$ cat src/rtl/sdp_ram_stream_reader_if.sv
// Bundles the burst command, the RAM read port and the output stream of the
// BRAM stream reader. The master side is the reader itself; the slave side is
// the surrounding system (command source, RAM, downstream consumer).
interface sdp_ram_stream_reader_if #(
   parameter int MEM_ADDR_WIDTH = 9,
   parameter int MEM_WORD_WIDTH = 64,
   parameter int LEN_WIDTH      = MEM_ADDR_WIDTH + 1
);
   logic                      cmd_valid;
   logic                      cmd_ready;
   logic [MEM_ADDR_WIDTH-1:0] cmd_base_addr;
   logic [LEN_WIDTH-1:0]      cmd_len;
   logic [MEM_ADDR_WIDTH-1:0] rd_addr;
   logic [MEM_WORD_WIDTH-1:0] rd_data_in;
   logic [MEM_WORD_WIDTH-1:0] m_data;
   logic                      m_valid;
   logic                      m_ready;
   logic                      m_last;
   logic                      busy;
   logic                      done;

   modport master (
      input  cmd_valid, cmd_base_addr, cmd_len, rd_data_in, m_ready,
      output cmd_ready, rd_addr, m_data, m_valid, m_last, busy, done
   );

   modport slave (
      output cmd_valid, cmd_base_addr, cmd_len, rd_data_in, m_ready,
      input  cmd_ready, rd_addr, m_data, m_valid, m_last, busy, done
   );
endinterface

$ cat src/rtl/sdp_ram_stream_reader.sv
// Read-side client for the 64x512 simple dual-port BRAM. Takes a burst
// command, walks the RAM read address, absorbs the one-cycle read latency and
// presents the words as a valid/ready stream through a 2-entry FIFO.
//
//   state | meaning
//   ------+---------------------------------------------------------------
//   IDLE  | cmd_ready high; waits for a command (len=0 completes in place)
//   RUN   | issuing reads and draining beats until the m_last beat pops
module sdp_ram_stream_reader #(
   parameter int MEM_ADDR_WIDTH = 9,
   parameter int MEM_WORD_WIDTH = 64,
   parameter int LEN_WIDTH      = MEM_ADDR_WIDTH + 1
) (
   input  logic                    clk,
   input  logic                    rst,
   sdp_ram_stream_reader_if.master rdr
);

   typedef enum logic {
      ST_IDLE = 1'b0,
      ST_RUN  = 1'b1
   } state_t;

   state_t                    state_q, state_d;
   logic [MEM_ADDR_WIDTH-1:0] rd_addr_q;
   logic [LEN_WIDTH-1:0]      len_q;
   logic [LEN_WIDTH-1:0]      issued_q;
   logic [LEN_WIDTH-1:0]      beats_left_q;
   logic                      inflight_q;
   logic                      done_q;
   logic [MEM_WORD_WIDTH-1:0] fifo_q [2];
   logic                      wr_ptr_q;
   logic                      rd_ptr_q;
   logic [1:0]                occ_q;

   logic       cmd_ready_w;
   logic       busy_w;
   logic       cmd_fire;
   logic       len_zero;
   logic       pop;
   logic       push;
   logic       rd_fire;
   logic       last_w;
   logic [2:0] slots_used;
   logic [2:0] slots_avail;

   assign cmd_fire    = rdr.cmd_valid & cmd_ready_w;
   assign len_zero    = (rdr.cmd_len == '0);
   assign pop         = (occ_q != 2'd0) & rdr.m_ready;
   assign push        = inflight_q;
   assign last_w      = (occ_q != 2'd0) & (beats_left_q == LEN_WIDTH'(1));

   // A read may issue only if the word it returns is guaranteed a FIFO slot,
   // counting the word already in flight and the pop happening this edge.
   assign slots_used  = {1'b0, occ_q} + {2'b00, inflight_q};
   assign slots_avail = 3'd2 + {2'b00, pop};
   assign rd_fire     = (state_q == ST_RUN) & (issued_q < len_q) &
                        (slots_used < slots_avail);

   // State register.
   always_ff @(posedge clk) begin
      if (rst) begin
         state_q <= ST_IDLE;
      end else begin
         state_q <= state_d;
      end
   end

   // Next-state: a zero-length command completes without leaving IDLE.
   always_comb begin
      state_d = state_q;
      case (state_q)
         ST_IDLE: if (cmd_fire && !len_zero) state_d = ST_RUN;
         ST_RUN:  if (pop && last_w)         state_d = ST_IDLE;
         default: state_d = ST_IDLE;
      endcase
   end

   // State-decoded outputs.
   always_comb begin
      cmd_ready_w = 1'b0;
      busy_w      = 1'b0;
      case (state_q)
         ST_IDLE: cmd_ready_w = 1'b1;
         ST_RUN:  busy_w      = 1'b1;
         default: cmd_ready_w = 1'b0;
      endcase
   end

   // Burst counters, read address walk and completion pulse.
   always_ff @(posedge clk) begin
      if (rst) begin
         rd_addr_q    <= '0;
         len_q        <= '0;
         issued_q     <= '0;
         beats_left_q <= '0;
         inflight_q   <= 1'b0;
         done_q       <= 1'b0;
      end else begin
         if (cmd_fire && !len_zero) begin
            rd_addr_q    <= rdr.cmd_base_addr;
            len_q        <= rdr.cmd_len;
            issued_q     <= '0;
            beats_left_q <= rdr.cmd_len;
         end else begin
            if (rd_fire) begin
               rd_addr_q <= rd_addr_q + MEM_ADDR_WIDTH'(1);
               issued_q  <= issued_q + LEN_WIDTH'(1);
            end
            if (pop) begin
               beats_left_q <= beats_left_q - LEN_WIDTH'(1);
            end
         end
         inflight_q <= rd_fire;
         done_q     <= (cmd_fire & len_zero) | (pop & last_w);
      end
   end

   // Two-entry output FIFO; words land here one cycle after their read issues.
   always_ff @(posedge clk) begin
      if (rst) begin
         for (int i = 0; i < 2; i++) fifo_q[i] <= '0;
         wr_ptr_q <= 1'b0;
         rd_ptr_q <= 1'b0;
         occ_q    <= 2'd0;
      end else begin
         if (push) begin
            fifo_q[wr_ptr_q] <= rdr.rd_data_in;
            wr_ptr_q         <= ~wr_ptr_q;
         end
         if (pop) begin
            rd_ptr_q <= ~rd_ptr_q;
         end
         case ({push, pop})
            2'b10:   occ_q <= occ_q + 2'd1;
            2'b01:   occ_q <= occ_q - 2'd1;
            default: occ_q <= occ_q;
         endcase
      end
   end

   assign rdr.cmd_ready = cmd_ready_w;
   assign rdr.busy      = busy_w;
   assign rdr.rd_addr   = rd_addr_q;
   assign rdr.m_data    = fifo_q[rd_ptr_q];
   assign rdr.m_valid   = (occ_q != 2'd0);
   assign rdr.m_last    = last_w;
   assign rdr.done      = done_q;

endmodule

$ cat src/flat_wrapper.sv
// flat-port wrapper written by rule: the top's interface ports become plain ports
module sdp_ram_stream_reader_flat 
#(
   parameter int MEM_ADDR_WIDTH = 9,
   parameter int MEM_WORD_WIDTH = 64,
   parameter int LEN_WIDTH      = MEM_ADDR_WIDTH + 1
)
  (clk, rst, rdr_cmd_valid, rdr_cmd_base_addr, rdr_cmd_len, rdr_rd_data_in, rdr_m_ready, rdr_cmd_ready, rdr_rd_addr, rdr_m_data, rdr_m_valid, rdr_m_last, rdr_busy, rdr_done);
  sdp_ram_stream_reader_if #(.MEM_ADDR_WIDTH(MEM_ADDR_WIDTH), .MEM_WORD_WIDTH(MEM_WORD_WIDTH), .LEN_WIDTH(LEN_WIDTH)) rdr_i ();
  input  logic clk;
  input  logic rst;
  input wire logic [$bits(rdr_i.cmd_valid)-1:0] rdr_cmd_valid;
  input wire logic [$bits(rdr_i.cmd_base_addr)-1:0] rdr_cmd_base_addr;
  input wire logic [$bits(rdr_i.cmd_len)-1:0] rdr_cmd_len;
  input wire logic [$bits(rdr_i.rd_data_in)-1:0] rdr_rd_data_in;
  input wire logic [$bits(rdr_i.m_ready)-1:0] rdr_m_ready;
  output wire logic [$bits(rdr_i.cmd_ready)-1:0] rdr_cmd_ready;
  output wire logic [$bits(rdr_i.rd_addr)-1:0] rdr_rd_addr;
  output wire logic [$bits(rdr_i.m_data)-1:0] rdr_m_data;
  output wire logic [$bits(rdr_i.m_valid)-1:0] rdr_m_valid;
  output wire logic [$bits(rdr_i.m_last)-1:0] rdr_m_last;
  output wire logic [$bits(rdr_i.busy)-1:0] rdr_busy;
  output wire logic [$bits(rdr_i.done)-1:0] rdr_done;
  assign rdr_i.cmd_valid = rdr_cmd_valid;
  assign rdr_i.cmd_base_addr = rdr_cmd_base_addr;
  assign rdr_i.cmd_len = rdr_cmd_len;
  assign rdr_i.rd_data_in = rdr_rd_data_in;
  assign rdr_i.m_ready = rdr_m_ready;
  assign rdr_cmd_ready = rdr_i.cmd_ready;
  assign rdr_rd_addr = rdr_i.rd_addr;
  assign rdr_m_data = rdr_i.m_data;
  assign rdr_m_valid = rdr_i.m_valid;
  assign rdr_m_last = rdr_i.m_last;
  assign rdr_busy = rdr_i.busy;
  assign rdr_done = rdr_i.done;
  sdp_ram_stream_reader #(.MEM_ADDR_WIDTH(MEM_ADDR_WIDTH), .MEM_WORD_WIDTH(MEM_WORD_WIDTH), .LEN_WIDTH(LEN_WIDTH)) u_core (.clk(clk), .rst(rst), .rdr(rdr_i));
endmodule
$ cat config.mk
export PLATFORM = ihp-sg13g2
export DESIGN_NAME = sdp_ram_stream_reader_flat
export DESIGN_NICKNAME = d
export VERILOG_FILES = /design/src/rtl/sdp_ram_stream_reader_if.sv /design/src/rtl/sdp_ram_stream_reader.sv /design/src/flat_wrapper.sv
export SDC_FILE = /design/constraint.sdc
export NUM_CORES = 1
export LEC_CHECK = 0
export ABC_AREA = 1
export BUFFER_PORTS_ARGS = -buffer_cell sg13g2_buf_2
export CORE_ASPECT_RATIO = 1.75
export CORE_MARGIN = 18
export CORE_UTILIZATION = 50
export CTS_CLUSTER_SIZE = 4
export DETAILED_ROUTE_END_ITERATION = 10
export PLACE_DENSITY = 0.77
export SYNTH_ARGS = -nofsm -noshare
export SYNTH_HDL_FRONTEND = slang
export SYNTH_SLANG_ARGS = --single-unit
$ cat constraint.sdc
create_clock -name clk -period 1.2 [get_ports clk]
set_input_delay 0.12 -clock clk [delete_from_list [all_inputs] [get_ports clk]]
set_output_delay 0.12 -clock clk [all_outputs]
set_load 0.01 [all_outputs]
$ cat ihp-sg13g2_excerpts/config.mk
# Excerpt of ihp-sg13g2/config.mk
# A value set with ?= is a default, which the design's own settings replace.
export DONT_USE_CELLS += \
sg13g2_lgcp_1 \
sg13g2_sighold \
sg13g2_slgcp_1 \
sg13g2_dfrbp_2
export CORE_MARGIN ?= 17.5
export PLACE_DENSITY ?= 0.65
export MIN_ROUTING_LAYER    ?= Metal2
export MAX_ROUTING_LAYER    ?= Metal5
$ cat ihp-sg13g2_excerpts/tech.lef
# Excerpt of ihp-sg13g2/lef/sg13g2_tech.lef
LAYER Metal2
  TYPE ROUTING ;
  DIRECTION VERTICAL ;
  PITCH 0.48 ;
  WIDTH 0.20 ;
END Metal2
LAYER Metal3
  TYPE ROUTING ;
  DIRECTION HORIZONTAL ;
  PITCH 0.42 ;
  WIDTH 0.20 ;
END Metal3
LAYER Metal4
  TYPE ROUTING ;
  DIRECTION VERTICAL ;
  PITCH 0.48 ;
  WIDTH 0.20 ;
END Metal4
LAYER Metal5
  TYPE ROUTING ;
  DIRECTION HORIZONTAL ;
  PITCH 0.42 ;
  WIDTH 0.20 ;
END Metal5
# Excerpt of ihp-sg13g2/lef/sg13g2_stdcell.lef
SITE CoreSite
  CLASS CORE ;
  SIZE 0.48 BY 3.78 ;
END CoreSite
$ cat ihp-sg13g2_excerpts/setRC.tcl
# Excerpt of ihp-sg13g2/setRC.tcl
# kohm/um and pF/um, for estimates until the routed wires are extracted.
set_layer_rc -layer Metal2 -resistance 2.53519E-03 -capacitance 1.69121E-04
set_layer_rc -layer Metal3 -resistance 1.54329E-03 -capacitance 1.82832E-04
set_layer_rc -layer Metal4 -resistance 6.31424E-04 -capacitance 1.66454E-04
set_layer_rc -layer Metal5 -resistance 6.84051E-04 -capacitance 8.57431E-05
set_wire_rc -signal -resistance 2.07259E-03 -capacitance 1.73072E-04
set_wire_rc -clock -resistance 2.48603E-03 -capacitance 1.44812E-04
$ cat ihp-sg13g2_excerpts/cells.lib
/* Excerpt of the cell library that the flow read, with its values unchanged. Cells: for some kinds
   of gate, the type with the most total area after synthesis (run 1). It also covers part of the
   worst setup path after synthesis (run 1). Some of that path's arcs have their delay table, with
   only the index points near the path's slews and loads. Of an arc's conditions, only those that
   set its delay on the path are kept. The other tables are samples, cut to their first index
   points. Everything else is left out. */
/* ihp-sg13g2/lib/sg13g2_stdcell_typ_1p20V_25C.lib */
library (sg13g2_stdcell_typ_1p20V_25C) {
  delay_model : table_lookup;
  capacitive_load_unit (1,pf);
  leakage_power_unit : "1pW";
  time_unit : "1ns";
  voltage_unit : "1V";
  input_threshold_pct_fall : 50;
  input_threshold_pct_rise : 50;
  nom_temperature : 25;
  nom_voltage : 1.2;
  output_threshold_pct_fall : 50;
  output_threshold_pct_rise : 50;
  slew_lower_threshold_pct_fall : 20;
  slew_lower_threshold_pct_rise : 20;
  slew_upper_threshold_pct_fall : 80;
  slew_upper_threshold_pct_rise : 80;
  operating_conditions (sg13g2_stdcell_typ_1p20V_25C) {
    process : 1;
    temperature : 25;
    voltage : 1.2;
  }
  power_lut_template (POWER_7x7ds1) {
    variable_1 : input_transition_time;
    variable_2 : total_output_net_capacitance;
  }
  lu_table_template (TIMING_DELAY_7x7ds1) {
    variable_1 : input_net_transition;
    variable_2 : total_output_net_capacitance;
  }
  power_lut_template (passive_POWER_7x1ds1) {
    variable_1 : input_transition_time;
  }
  cell (sg13g2_a21oi_1) {
    area : 9.072;
    cell_leakage_power : 114.477;
    pin (Y) {
      direction : "output";
      function : "!((A1*A2)+B1)";
    }
    pin (A1) {
      direction : "input";
      capacitance : 0.00301392;
      rise_capacitance : 0.00298592;
      fall_capacitance : 0.00304192;
    }
    pin (A2) {
      direction : "input";
      capacitance : 0.00304949;
      rise_capacitance : 0.00309582;
      fall_capacitance : 0.00300316;
    }
    pin (B1) {
      direction : "input";
      capacitance : 0.00287829;
      rise_capacitance : 0.0029488;
      fall_capacitance : 0.00280779;
    }
  }
  cell (sg13g2_a21oi_2) {
    area : 14.5152;
    pin (Y) {
      direction : "output";
      function : "!((A1*A2)+B1)";
      timing () {
        related_pin : "A1";
        timing_sense : negative_unate;
        timing_type : combinational;
        cell_fall (TIMING_DELAY_7x7ds1) {
          index_1 ("0.0186, 0.0966");
          index_2 ("0.001, 0.0468, 0.078");
          values ( \
            "0.0360945, 0.133629, 0.197825", \
            "0.0637239, 0.17566, 0.240317" \
          );
        }
      }
      timing () {
        related_pin : "B1";
        timing_sense : negative_unate;
        timing_type : combinational;
        when : "(A1 * !A2)";
        cell_fall (TIMING_DELAY_7x7ds1) {
          index_1 ("0.0186, 0.0966, 0.174");
          index_2 ("0.001, 0.0468");
          values ( \
            "0.0200406, 0.0739098", \
            "0.0394624, 0.119988", \
            "0.0497939, 0.154382" \
          );
        }
      }
    }
    pin (A1) {
      direction : "input";
      capacitance : 0.00581304;
      rise_capacitance : 0.00575811;
      fall_capacitance : 0.00586796;
    }
    pin (A2) {
      direction : "input";
      capacitance : 0.00608028;
      rise_capacitance : 0.00617136;
      fall_capacitance : 0.0059892;
    }
    pin (B1) {
      direction : "input";
      capacitance : 0.00564011;
      rise_capacitance : 0.00578165;
      fall_capacitance : 0.00549856;
    }
  }
  cell (sg13g2_buf_8) {
    area : 23.5872;
    pin (X) {
      direction : "output";
      function : "A";
      timing () {
        related_pin : "A";
        timing_sense : positive_unate;
        timing_type : combinational;
        cell_fall (TIMING_DELAY_7x7ds1) {
          index_1 ("0.0186, 0.0966");
          index_2 ("0.001, 0.1872, 0.312");
          values ( \
            "0.0630408, 0.128584, 0.164302", \
            "0.100198, 0.166951, 0.202729" \
          );
        }
      }
    }
    pin (A) {
      direction : "input";
      capacitance : 0.00856578;
      rise_capacitance : 0.00870885;
      fall_capacitance : 0.00842272;
    }
  }
  cell (sg13g2_dfrbpq_1) {
    area : 48.9888;
    cell_leakage_power : 510.516;
    pin (Q) {
      direction : "output";
      function : "IQ";
      timing () {
        related_pin : "CLK";
        timing_sense : non_unate;
        timing_type : rising_edge;
        cell_rise (TIMING_DELAY_7x7ds1) {
          index_1 ("0.0186, 0.0966");
          index_2 ("0.001, 0.0234");
          values ( \
            "0.156312, 0.221556", \
            "0.193883, 0.259702" \
          );
        }
      }
    }
    pin (CLK) {
      direction : "input";
      capacitance : 0.00276968;
      rise_capacitance : 0.00296935;
      fall_capacitance : 0.00253673;
      internal_power () {
        rise_power (passive_POWER_7x1ds1) {
          index_1 ("0.0186, 0.0966");
          values ( \
            "0.0110468, 0.0106605" \
          );
        }
      }
    }
    pin (D) {
      direction : "input";
      capacitance : 0.00141962;
      rise_capacitance : 0.00140953;
      fall_capacitance : 0.00142972;
    }
    pin (RESET_B) {
      direction : "input";
      capacitance : 0.00508666;
      rise_capacitance : 0.00509659;
      fall_capacitance : 0.00507838;
    }
    ff (IQ,IQN) {
      clear : "RESET_B'";
      clocked_on : "CLK";
      next_state : "D";
    }
  }
  cell (sg13g2_inv_1) {
    area : 5.4432;
    cell_leakage_power : 63.0032;
    pin (Y) {
      direction : "output";
      function : "!(A)";
    }
    pin (A) {
      direction : "input";
      capacitance : 0.00286745;
      rise_capacitance : 0.0029192;
      fall_capacitance : 0.00281571;
    }
  }
  cell (sg13g2_inv_4) {
    area : 10.8864;
    pin (Y) {
      direction : "output";
      function : "!(A)";
      timing () {
        related_pin : "A";
        timing_sense : negative_unate;
        timing_type : combinational;
        cell_fall (TIMING_DELAY_7x7ds1) {
          index_1 ("0.0186, 0.0966");
          index_2 ("0.001, 0.0936");
          values ( \
            "0.0162646, 0.0721143", \
            "0.0319803, 0.117677" \
          );
        }
      }
    }
    pin (A) {
      direction : "input";
      capacitance : 0.0112211;
      rise_capacitance : 0.0114223;
      fall_capacitance : 0.0110198;
    }
  }
  cell (sg13g2_nand2_1) {
    area : 7.2576;
    cell_leakage_power : 81.2456;
    pin (Y) {
      direction : "output";
      function : "!(A*B)";
    }
    pin (A) {
      direction : "input";
      capacitance : 0.00288593;
      rise_capacitance : 0.00292764;
      fall_capacitance : 0.00284422;
    }
    pin (B) {
      direction : "input";
      capacitance : 0.00297812;
      rise_capacitance : 0.00309603;
      fall_capacitance : 0.0028602;
    }
  }
  cell (sg13g2_nand2_2) {
    area : 10.8864;
    pin (Y) {
      direction : "output";
      function : "!(A*B)";
      timing () {
        related_pin : "A";
        timing_sense : negative_unate;
        timing_type : combinational;
        cell_fall (TIMING_DELAY_7x7ds1) {
          index_1 ("0.0186, 0.0966");
          index_2 ("0.001, 0.0468");
          values ( \
            "0.027759, 0.128487", \
            "0.0486642, 0.169885" \
          );
        }
      }
    }
    pin (A) {
      direction : "input";
      capacitance : 0.00559162;
      rise_capacitance : 0.00568422;
      fall_capacitance : 0.00549903;
    }
    pin (B) {
      direction : "input";
      capacitance : 0.00571313;
      rise_capacitance : 0.00595231;
      fall_capacitance : 0.00547395;
    }
  }
  cell (sg13g2_nor2_2) {
    area : 10.8864;
    pin (Y) {
      direction : "output";
      function : "!(A+B)";
      timing () {
        related_pin : "B";
        timing_sense : negative_unate;
        timing_type : combinational;
        cell_rise (TIMING_DELAY_7x7ds1) {
          index_1 ("0.0186, 0.0966");
          index_2 ("0.001, 0.0234");
          values ( \
            "0.0310609, 0.0993172", \
            "0.0515849, 0.133242" \
          );
        }
      }
    }
    pin (A) {
      direction : "input";
      capacitance : 0.00580332;
      rise_capacitance : 0.0057576;
      fall_capacitance : 0.00584904;
    }
    pin (B) {
      direction : "input";
      capacitance : 0.00560432;
      rise_capacitance : 0.00575112;
      fall_capacitance : 0.00545751;
    }
  }
  cell (sg13g2_o21ai_1) {
    area : 9.072;
    cell_leakage_power : 126.64;
    pin (Y) {
      direction : "output";
      function : "!((A1+A2)*B1)";
      internal_power () {
        related_pin : "B1";
        rise_power (POWER_7x7ds1) {
          index_1 ("0.0186, 0.0966, 0.174");
          index_2 ("0.001, 0.0234, 0.039");
          values ( \
            "0.00172614, 0.00224959, 0.00224182", \
            "0.00156982, 0.00200902, 0.00204874", \
            "0.00172095, 0.00186158, 0.00200056" \
          );
        }
      }
    }
    pin (A1) {
      direction : "input";
      capacitance : 0.00337155;
      rise_capacitance : 0.00346418;
      fall_capacitance : 0.00327892;
    }
    pin (A2) {
      direction : "input";
      capacitance : 0.0033406;
      rise_capacitance : 0.00352754;
      fall_capacitance : 0.00315366;
    }
    pin (B1) {
      direction : "input";
      capacitance : 0.00320963;
      rise_capacitance : 0.00329962;
      fall_capacitance : 0.00311964;
    }
  }
}
# --- Cells and area after synthesis (run 1), for the excerpt's cell types ---
synth_cell_usage:
  columns: ["cell_type", "n", "area_um2"]
  rows:
  - ["dfrbpq_1", 175, 8573.0]
  - ["o21ai_1", 213, 1932.3]
  - ["nand2_1", 252, 1828.9]
  - ["inv_1", 159, 865.5]
  - ["a21oi_1", 37, 335.7]
  - ["nand2_2", 14, 152.4]
  - ["nor2_2", 12, 130.6]
  - ["buf_8", 2, 47.2]
  - ["a21oi_2", 3, 43.5]
  - ["inv_4", 4, 43.5]
  - ["types not in the excerpt (19)", 166, 1483.9]
  - ["all cells", 1037, 15436.7]

# --- Cell delays on the worst setup path before layout (run 1) ---
# OpenSTA, ideal clock, no wires.
synth_launch:
  path_type: "flip-flop to flip-flop"
  launch_clock_arrival_ns: 0.0000
synth_arcs:
  columns: ["cell_type", "arc", "edge_in_out", "in_slew_ns", "load_cap_pF", "arc_delay_ns", "out_arrival_ns"]
  rows:
  - ["dfrbpq_1", "CLK -> Q", "rise -> rise", 0.0000, 0.0172, 0.1944, 0.1944]
  - ["inv_4", "A -> Y", "rise -> fall", 0.0793, 0.0173, 0.0424, 0.2368]
  - ["nand2_2", "A -> Y", "fall -> rise", 0.0295, 0.0186, 0.0498, 0.2866]
  - ["nand2_2", "A -> Y", "rise -> fall", 0.0515, 0.0165, 0.0735, 0.3601]
  - ["nor2_2", "B -> Y", "fall -> rise", 0.0651, 0.0087, 0.0695, 0.4296]
  - ["nand2_2", "A -> Y", "rise -> fall", 0.0613, 0.0088, 0.0583, 0.4878]
  - ["inv_1", "A -> Y", "fall -> rise", 0.0458, 0.0058, 0.0427, 0.5306]
  - ["a21oi_2", "B1 -> Y", "rise -> fall", 0.0368, 0.0086, 0.0346, 0.5652]
  - ["nand2_2", "A -> Y", "fall -> rise", 0.0545, 0.0080, 0.0409, 0.6061]
  - ["a21oi_2", "A1 -> Y", "rise -> fall", 0.0333, 0.0055, 0.0511, 0.6572]
  - ["nand2_2", "B -> Y", "fall -> rise", 0.0386, 0.0242, 0.0665, 0.7236]
  - ["nand2_2", "A -> Y", "rise -> fall", 0.0649, 0.0226, 0.0935, 0.8171]
  - ["buf_8", "A -> X", "fall -> fall", 0.0838, 0.0391, 0.1077, 0.9249]
  - ["nand2_2", "A -> Y", "fall -> rise", 0.0321, 0.0057, 0.0308, 0.9557]
  - ["nand2_2", "A -> Y", "rise -> fall", 0.0310, 0.0055, 0.0412, 0.9969]
  - ["nor2_2", "B -> Y", "fall -> rise", 0.0433, 0.0014, 0.0389, 1.0358]
synth_path_end:
  arrival_ns: 1.0358
  required_ns: 1.0814
  path_slack_ns: 0.0456

==> results of run 1 <==
cells in the mapped netlist, types with 5 or more instances:
cell type	count	area [um^2]
a21oi_1	37	336
buf_1	46	334
nand3_1	14	127
nor2_1	44	319
nand2_2	14	152
nor2_2	12	131
nor2b_1	11	99.8
nand2b_1	5	45.4
dfrbpq_1	175	8570
o21ai_1	213	1930
nand2_1	252	1830
a22oi_1	7	75.9
inv_1	159	865
xnor2_1	9	131
path summary, 6_finish.rpt:
check	end	slack (ns)	depth (start not counted)
max	rdr_m_last	-0.17	7
min	u_core.len_q[8]	0.03	4
max reg2reg	u_core.rdr.rd_addr[5]	-0.14	17
min reg2reg	u_core.fifo_q[1][1]	0.29	2
kinds of logic after synthesis:
logic type	share of synthesized area, %
other	0.0470
AO/OA/AOI/OAI	15.7
buffers and inverters	8.85
AND/OR/NAND/NOR	18.6
flip-flops	55.5
XOR/XNOR	1.22
worst min-delay path, delay by kind of cell:
kind	cells	cell delay, ns
buf+inv	1	0.06
compound gates	1	0.05
simple gates	2	0.13
per-layer routing:
layer,vias to the layer above,wire [um]
Metal5,-,27
Metal4,10,3150
Metal3,433,14500
Metal2,3990,22300
Metal1,4373,-
cell type report:
type                            count  area (um^2)
Clock inverter                     15         81.6
Sequential cell                   175         8580
Clock buffer                       49         1500
Tie cell                          175         1270
Timing Repair Buffer              388         5140
Inverter                          165          940
Multi-Input combinational cell    643         5860
Fill cell                        1161         7170
stage by stage:
stage	total power [mW]	area, um^2	setup slack [ns]	cells	hold WS (ns)
after CTS	16.5	22800	-0.226	1603	0.00325
after floorplan	9.19	16700	0.0456	1211	0.219
after detailed placement	9.88	18900	-0.0488	1450	0.282
after global routing	17.3	23400	-0.272	1610	0.0114
final	16.8	23400	-0.171	1610	0.0250
after global placement	9.84	18900	-0.0117	1450	0.275
report_power, final:
group | switching, mW | internal, mW | total, mW
Clock | 1.96 | 3.99 | 5.96
Combinational | 1.16 | 1.33 | 2.49
Sequential | 0.101 | 8.25 | 8.35
registers in the layout, indices dropped and copies added, names as in the netlist, named ones only:
register,count
u_core.wr_ptr_q,1
u_core.len_q,10
u_core.occ_q,2
u_core.fifo_q,128
u_core.inflight_q,1
u_core.state_q,1
u_core.rdr.done,1
u_core.beats_left_q,10
u_core.issued_q,10
u_core.rdr.rd_addr,9
u_core.rd_ptr_q,1
timing repair:
| item | in CTS | in global routing |
|---|---|---|
| endpoints found under the hold margin | 132 | 1 |
| hold buffers | 67 | 1 |
| setup buffers | 23 | 16 |
| gates resized for setup | 112 | 94 |
| pin swaps | 42 | 41 |
| setup endpoints to repair | 82 | 109 |
==> impl_metrics.yaml, run 1 <==
sta:
  tns_ns: -2.55
  drv_fanout: 1
  worstMarginPinSlew_ns: 0.277
  finalHoldViolCount: 0
  setup_viol: 43
  rsz0062_at_grt: "true"
  slew_violations: 0
  finClkSkew_ns: 0.00871
  slew_headroom_pct: 88.9
  finalCritPeriodShare_pct: 114
  finalCriticalPeriod_ns: 1.37
  final.setup.worst_slack_ns: -0.171
  max_freq_mhz: 729
cells_and_area:
  final_nets: 1684
  final_util_pct: 76.5
  area_growth_pct: 51.4
  final_common_cell: "o21ai_1"
  layout_common_cells: "o21ai_1, buf_2, nand2_1"
  drive_above_1_share_pct: 26.5
  diodes: 0
floorplan:
  io_pins: 165
  dieWidth_um: 169
  die_y_um: 268
  tapCellCount: 0
  rows: 61
  core_area_mm2: 0.0305
  die_area_mm2: 0.0453
  start_util_pct: 50.5
setup_path:
  worstSetupStartpoint: "u_core.occ_q[0]"
  cp_max_fo: 2
  critPathArrivalTime_ns: 1.25
  startpoint_type: "flip-flop"
  crit_family: "simple AND/OR/NAND/NOR gates"
  regToRegStartpoint: "u_core.occ_q[0]"
  cpPeakStageDelay_ns: 0.25
  crit_buf_inv: 3
  cp-end-kind: "primary output"
  critPathSlowestCell: "and4_2"
  crit_chain: "inv_4 > nand2_2 > buf_2 > nand3_1 > nor4_2 > and4_2 > buf_8"
  crit_required_ns: 1.08
  critPathKind: "flip-flop to primary output"
clocking:
  clock_path_buffers: 3
  h-tree-depth: 5
  path_clk_slew_ns: 0.03
  clk_latency_ns: 0.37
  cts_tree: "done"
  cts_made_buffers: 49
  root_buffer: "buf_8"
  clkSinkCount: 175
global_routing:
  gr-usage-all-layers_pct: 11.1
  use_metal4_pct: 0.970
  grt_busiest_layer: "Metal2"
  metal3_usage_pct: 14.1
  grt_max_degree: 17
  grt_overflow: 0
  grt_pass1_vias: 8321
  gr-usage-metal2_pct: 31.3
  antenna_found_initial: 0
  grt_pass1_wl_mm: 57.4
logic_synthesis:
  synth_cell_types: 29
  synth_warnings: 1
  syn_avg_cell_area_um2: 14.9
  synthCells: 1037
  ys_ff_latch: 175
  syn_area_mm2: 0.0154
  synth_seq_area_share_pct: 55.5
  synth_flop_cell: "dfrbpq_1"
placement:
  gp_congestion: 0.536
  port_buffers: 164
  dp_hpwl_mm: 25.1
run_status:
  status: "finished with violations"
  violations: "max-fanout violations, negative setup slack"
drt:
  viasPerCell: 5.47
  vias: 8806
  drc_errors: 0
  wl_mm: 40.0
  drt_iter0_markers: 602
  drtPass1Iterations: 5
  antenna_left: 0
  wl_per_cell_um: 24.9
flow_run:
  max_cap_violations: 0
min_path:
  min_from: "rdr_cmd_len[8]"
  hold_path.class: "primary input to flip-flop"
power:
  powerDensity_mw_per_mm2: 718
  ir_drop_mv: 10.9
  leakage_nw: 679
Note: power is estimated with default switching activity, not from simulation.
==> inputs of run 2 (changes only) <==
Settings changed: PLACE_DENSITY 0.77 to 0.74.
Clock period 1.2 ns to 1.5 ns, I/O delays scaled along.
==> run 2 against run 1 <==
Against the previous run: combinational power down 52%; critical endpoint is now u_core.rdr.rd_addr[8]; final area down 8.9%; the run ends with max-fanout violations unresolved; critical path depth up 5; sequential power down 20%; largest cell class unchanged; critical path type is now primary input to flip-flop; highest routed layer is now Metal4; register-to-register slack better by 0.30 ns; worst setup slack better by 0.26 ns.
==> impl_metrics.yaml, run 2 (synthesis gave the netlist of run 1 again) <==
run_status:
  status: "finished with violations"
  violations: "max-fanout violations"
setup_path:
  cpPeakStageDelay_ns: 0.36
  worstRegToRegCells: 14
  cp_max_fo: 8
  critPathKind: "primary input to flip-flop"
  crit_required_ns: 1.75
  rrSetupSlack_ns: 0.16
  r2r_end: "u_core.issued_q[8]"
  crit_path_end: "u_core.rdr.rd_addr[8]"
  cp-end-kind: "flip-flop"
  cp_common_cell: "nand2_2"
  regToRegStartpoint: "u_core.occ_q[0]"
  worstSetupStartpoint: "rdr_cmd_len[6]"
  critPathArrivalTime_ns: 1.67
  crit_chain: "dlygate4sd3_1 > buf_2 > nor4_1 > nand3_1 > nand2_2 > buf_1 > buf_1 > nand2_1 > o21ai_1 > nand2_2 > nand2_2 > nor2_2"
  critPathSlowestCell: "dlygate4sd3_1"
  startpoint_type: "primary input"
global_routing:
  grt_pass1_wl_mm: 51.7
  grt_max_degree: 17
  gr-usage-all-layers_pct: 9.86
  antenna_found_initial: 0
  grt_overflow: 0
  grt_pass1_vias: 7940
power:
  clkPwrFrac_pct: 37.4
  total_power_mw: 12.6
  leakage_nw: 721
  powerDensity_mw_per_mm2: 592
  switching_share_pct: 18.3
  ir_drop_mv: 15.6
  p_sw_mw: 2.30
  share_seq_of_total_power_pct: 53.0
  p_int_mw: 10.3
  pwr-share-comb_pct: 9.6
floorplan:
  io_pins: 165
  die_area_mm2: 0.0453
  dieWidth_um: 169
  die_y_um: 268
  rows: 61
  start_util_pct: 50.5
  tapCellCount: 0
  core_area_mm2: 0.0305
drt:
  drt_iter0_markers: 391
  wl_mm: 32.9
  drtPass1Iterations: 5
  viasPerCell: 5.04
  antenna_left: 0
  vias: 7817
  drc_errors: 0
  wl_per_cell_um: 21.2
sta:
  drv_fanout: 1
  setup_viol: 0
  worstMarginPinSlew_ns: 0.342
  finalHoldViolCount: 0
  slew_headroom_pct: 86.4
  finalCritPeriodShare_pct: 94.4
  slew_violations: 0
  finClkSkew_ns: 0.00523
  finalCriticalPeriod_ns: 1.42
  final.setup.worst_slack_ns: 0.0844
  max_freq_mhz: 706
placement:
  port_buffers: 164
  dp_cells: 1415
  preCtsSetupSlack_ns: 0.0775
  dp_hpwl_mm: 24.8
  gp_congestion: 0.531
  place_area_mm2: 0.0185
cells_and_area:
  final_cells: 1550
  final_nets: 1624
  diodes: 0
  final_common_cell: "nand2_1"
  largest_reg_flops: 128
  layout_common_cells: "nand2_1, o21ai_1, buf_2"
  design_area_mm2: 0.0213
  regMostFlops: "u_core.fifo_q"
  drive_above_1_share_pct: 18.1
  area_growth_pct: 37.9
  n_fill_cell: 1482
clocking:
  root_buffer: "buf_8"
  cts_made_buffers: 49
  clk_latency_ns: 0.37
  cts_tree: "done"
  clkSinkCount: 175
  h-tree-depth: 5
  clock_path_buffers: 3
  post-cts-setup-buffers: 0
  path_clk_slew_ns: 0.03
flow_run:
  max_cap_violations: 0
min_path:
  hold_path.class: "primary input to flip-flop"
-- run 2: cell count changes in the layout (fill, tap and decap cells not counted), sizes merged --
cell / previous run / this run
buf: 369 / 306
dlygate4sd3: 68 / 71
-- run 2: worst min path at each step --
stage                         startpoint                    end  slack [ns]  cells past startpoint
global route        rdr_cmd_base_addr[1]  u_core.rdr.rd_addr[1]        0.02                      5
detailed placement  u_core.fifo_q[1][12]   u_core.fifo_q[1][12]        0.28                      2
finish              rdr_cmd_base_addr[1]  u_core.rdr.rd_addr[1]        0.05                      5
global placement    u_core.fifo_q[1][57]   u_core.fifo_q[1][57]        0.28                      2
CTS                 rdr_cmd_base_addr[1]  u_core.rdr.rd_addr[1]        0.02                      5
floorplan              rdr_rd_data_in[0]    u_core.fifo_q[0][0]        0.25                      2
-- run 2: layout make-up --
cell class                      instances  area (um^2)  area share (%)
Sequential cell                       175         8570            40.3
Multi-Input combinational cell        643         5490            25.8
Timing Repair Buffer                  328         3440            16.2
Clock buffer                           49         1500            7.07
Tie cell                              175         1270            5.97
Inverter                              165          924            4.34
Clock inverter                         15         81.6           0.384
-- run 2: layer usage --
metal	global-route usage (%)	routed length [um]
Metal2	27.3	18900
Metal3	13.5	12700
Metal4	0.218	1320
Metal5	0	0
-- run 2: repair_timing --
item                                    in CTS  in global routing
pin swaps                                    0                  0
hold buffers                                71                  0
endpoints found under the hold margin      136                  0
endpoints found under the setup margin       2                 48
resized for setup                            1                  8
-- run 2: per-stage QoR --
step | utilization, % | TNS (ns) | hold slack (ns)
final | 69.7 | 0 | 0.0481
after global routing | 69.7 | -0.0175 | 0.0205
after CTS | 69.6 | 0 | 0.0226
after detailed placement | 60.6 | 0 | 0.282
after global placement | 60.6 | 0 | 0.277
after floorplan | - | 0 | 0.249
-- run 2: worst max-delay path, delay by kind of cell --
kind | cells | cell delay [ns]
and+or+nand+nor | 7 | 0.73
buffers and inverters | 4 | 0.74
AOI/OAI and AO/OA | 1 | 0.06
-- run 2: power by group through the flow --
stage | combinational, mW | sequential, mW | clock (mW)
floorplan | 0.642 | 6.71 | 0
global placement | 1.05 | 6.73 | 0
detailed placement | 1.06 | 6.73 | 0
CTS | 1.19 | 6.68 | 4.77
global route | 1.34 | 6.69 | 5.00
finish | 1.20 | 6.68 | 4.71
==> inputs of run 3 (changes only) <==
Settings changed: PLACE_DENSITY 0.74 to unset, PLACE_DENSITY_LB_ADDON set to 0.2.
==> run 3 against run 2 <==
Against the previous run: the flow still finishes with violations (max-fanout violations); combinational power hardly changed; clock skew is 0.0039 ns higher; worst setup slack worse by 0.012 ns; worst hold slack better by 0.0031 ns; die area stayed put; critical path depth stayed put; routed wire length is 1.1% lower; highest routed layer unchanged.
==> impl_metrics.yaml, run 3 (synthesis gave the netlist of run 1 again) <==
setup_path:
  cp_max_fo: 7
  cp_common_cell: "nand2_2"
  cpPeakStageDelay_ns: 0.36
  critPathArrivalTime_ns: 1.67
  startpoint_type: "primary input"
  critPathKind: "primary input to flip-flop"
  crit_chain: "dlygate4sd3_1 > buf_2 > nor4_1 > nand3_1 > nand2_2 > buf_2 > buf_1 > nand2_1 > o21ai_1 > nand2_2 > nand2_2 > nor2_2"
  critPathSlowestCell: "dlygate4sd3_1"
  cp-end-kind: "flip-flop"
  crit_required_ns: 1.75
power:
  p_sw_mw: 2.30
  p_int_mw: 10.3
  pwr-share-comb_pct: 9.6
  share_seq_of_total_power_pct: 53.0
  switching_share_pct: 18.3
  clkPwrFrac_pct: 37.4
  powerDensity_mw_per_mm2: 589
  leakage_nw: 719
  ir_drop_mv: 14.5
drt:
  wl_per_cell_um: 20.9
  drt_iter0_markers: 352
  antenna_left: 0
  metal2_length_mm: 18.1
  vias: 7878
  drtPass1Iterations: 4
  wl_mm: 32.5
  viasPerCell: 5.06
  drc_errors: 0
  metal3_length_mm: 13.3
  wl_metal4_mm: 1.17
cells_and_area:
  area_growth_pct: 38.7
  n_fill_cell: 1458
  multiInputGateArea_mm2: 0.00549
  design_area_mm2: 0.0214
  regMostFlops: "u_core.fifo_q"
  diodes: 0
  drive_above_1_share_pct: 18.0
  final_util_pct: 70.1
  layout_common_cells: "nand2_1, o21ai_1, buf_2"
  seq_area_mm2: 0.00858
  final_nets: 1632
  largest_reg_flops: 128
  final_common_cell: "nand2_1"
sta:
  slew_headroom_pct: 79.2
  rsz0062_at_grt: "false"
  finalHoldViolCount: 0
  finalCritPeriodShare_pct: 95.1
  setup_viol: 0
  worstMarginPinSlew_ns: 0.522
  slew_violations: 0
  final.setup.worst_slack_ns: 0.0729
  finalHoldWorstSlack_ns: 0.0512
  tns_ns: 0
  finalCriticalPeriod_ns: 1.43
  max_freq_mhz: 701
  finClkSkew_ns: 0.00913
  drv_fanout: 1
run_status:
  violations: "max-fanout violations"
  status: "finished with violations"
placement:
  port_buffers: 164
  preCtsSetupSlack_ns: 0.0417
  place_area_mm2: 0.0186
  gp_congestion: 0.533
  dp_hpwl_mm: 24.7
clocking:
  cts_tree: "done"
  cts_made_buffers: 49
  h-tree-depth: 5
  clkSinkCount: 175
  clk_latency_ns: 0.37
  clock_path_buffers: 3
  path_clk_slew_ns: 0.03
  root_buffer: "buf_8"
global_routing:
  grt_max_degree: 17
  grt_pass1_vias: 7901
  grt_overflow: 0
  grt_pass1_wl_mm: 51.1
  antenna_found_initial: 0
  gr-usage-all-layers_pct: 9.65
floorplan:
  rows: 61
  start_util_pct: 50.5
  die_y_um: 268
  io_pins: 165
  core_area_mm2: 0.0305
  dieWidth_um: 169
  die_area_mm2: 0.0453
  tapCellCount: 0
min_path:
  hold_path.class: "primary input to flip-flop"
flow_run:
  max_cap_violations: 0
[run 3: changes by cell type in the layout (fill, tap and decap cells not counted), sizes merged]
cell | before | now
buf | 306 | 314
[run 3: routing by layer]
layer / global-route usage, % / part of all wire (%)
Metal2: 25.9 / 56
Metal3: 13.8 / 41
Metal4: 0.198 / 3.6
Metal5: 0 / 0
[run 3: layout make-up]
type                            instances  area share (%)
Sequential cell                       175            40.1
Multi-Input combinational cell        643            25.7
Timing Repair Buffer                  336            16.6
Clock buffer                           49            7.03
Tie cell                              175            5.93
Inverter                              165            4.31
Clock inverter                         15           0.381
[run 3: worst paths after layout]
| check | startpoint | to | slack, ns | depth (start not counted) |
|---|---|---|---|---|
| min reg2reg | u_core.fifo_q[1][18] | u_core.fifo_q[1][18] | 0.29 | 2 |
| max | rdr_cmd_len[6] | u_core.rdr.rd_addr[8] | 0.07 | 12 |
| max reg2reg | u_core.occ_q[0] | u_core.issued_q[1] | 0.13 | 13 |
| min | rdr_cmd_len[1] | u_core.len_q[1] | 0.05 | 4 |
[run 3: metrics by stage]
step,cells,total power [mW]
finish,1558,12.6
global route,1558,13.0
CTS,1556,12.6
detailed placement,1421,7.81
global placement,1421,7.79
floorplan,1211,7.35
[run 3: timing repair]
| action | 4_1_cts | 5_1_grt |
|---|---|---|
| setup buffers | 0 | 2 |
| pin swaps | 0 | 2 |
| cloned | 0 | 0 |
| hold buffers | 71 | 0 |
| endpoints found under the hold margin | 136 | 0 |
| gates resized for setup | 1 | 7 |
| setup endpoints to repair | 3 | 35 |
[run 3: worst max-delay path: cells and delay by family]
kind / cells / cell delay, ns
simple gates: 7 / 0.71
compound gates: 1 / 0.06
buf+inv: 4 / 0.77
[run 3: power groups by stage]
| stage | combinational (mW) | sequential (mW) | clock [mW] |
|---|---|---|---|
| finish | 1.21 | 6.68 | 4.72 |
| global route | 1.34 | 6.69 | 4.99 |
| CTS | 1.19 | 6.68 | 4.76 |
| detailed placement | 1.07 | 6.73 | 0 |
| global placement | 1.06 | 6.73 | 0 |
| floorplan | 0.642 | 6.71 | 0 |
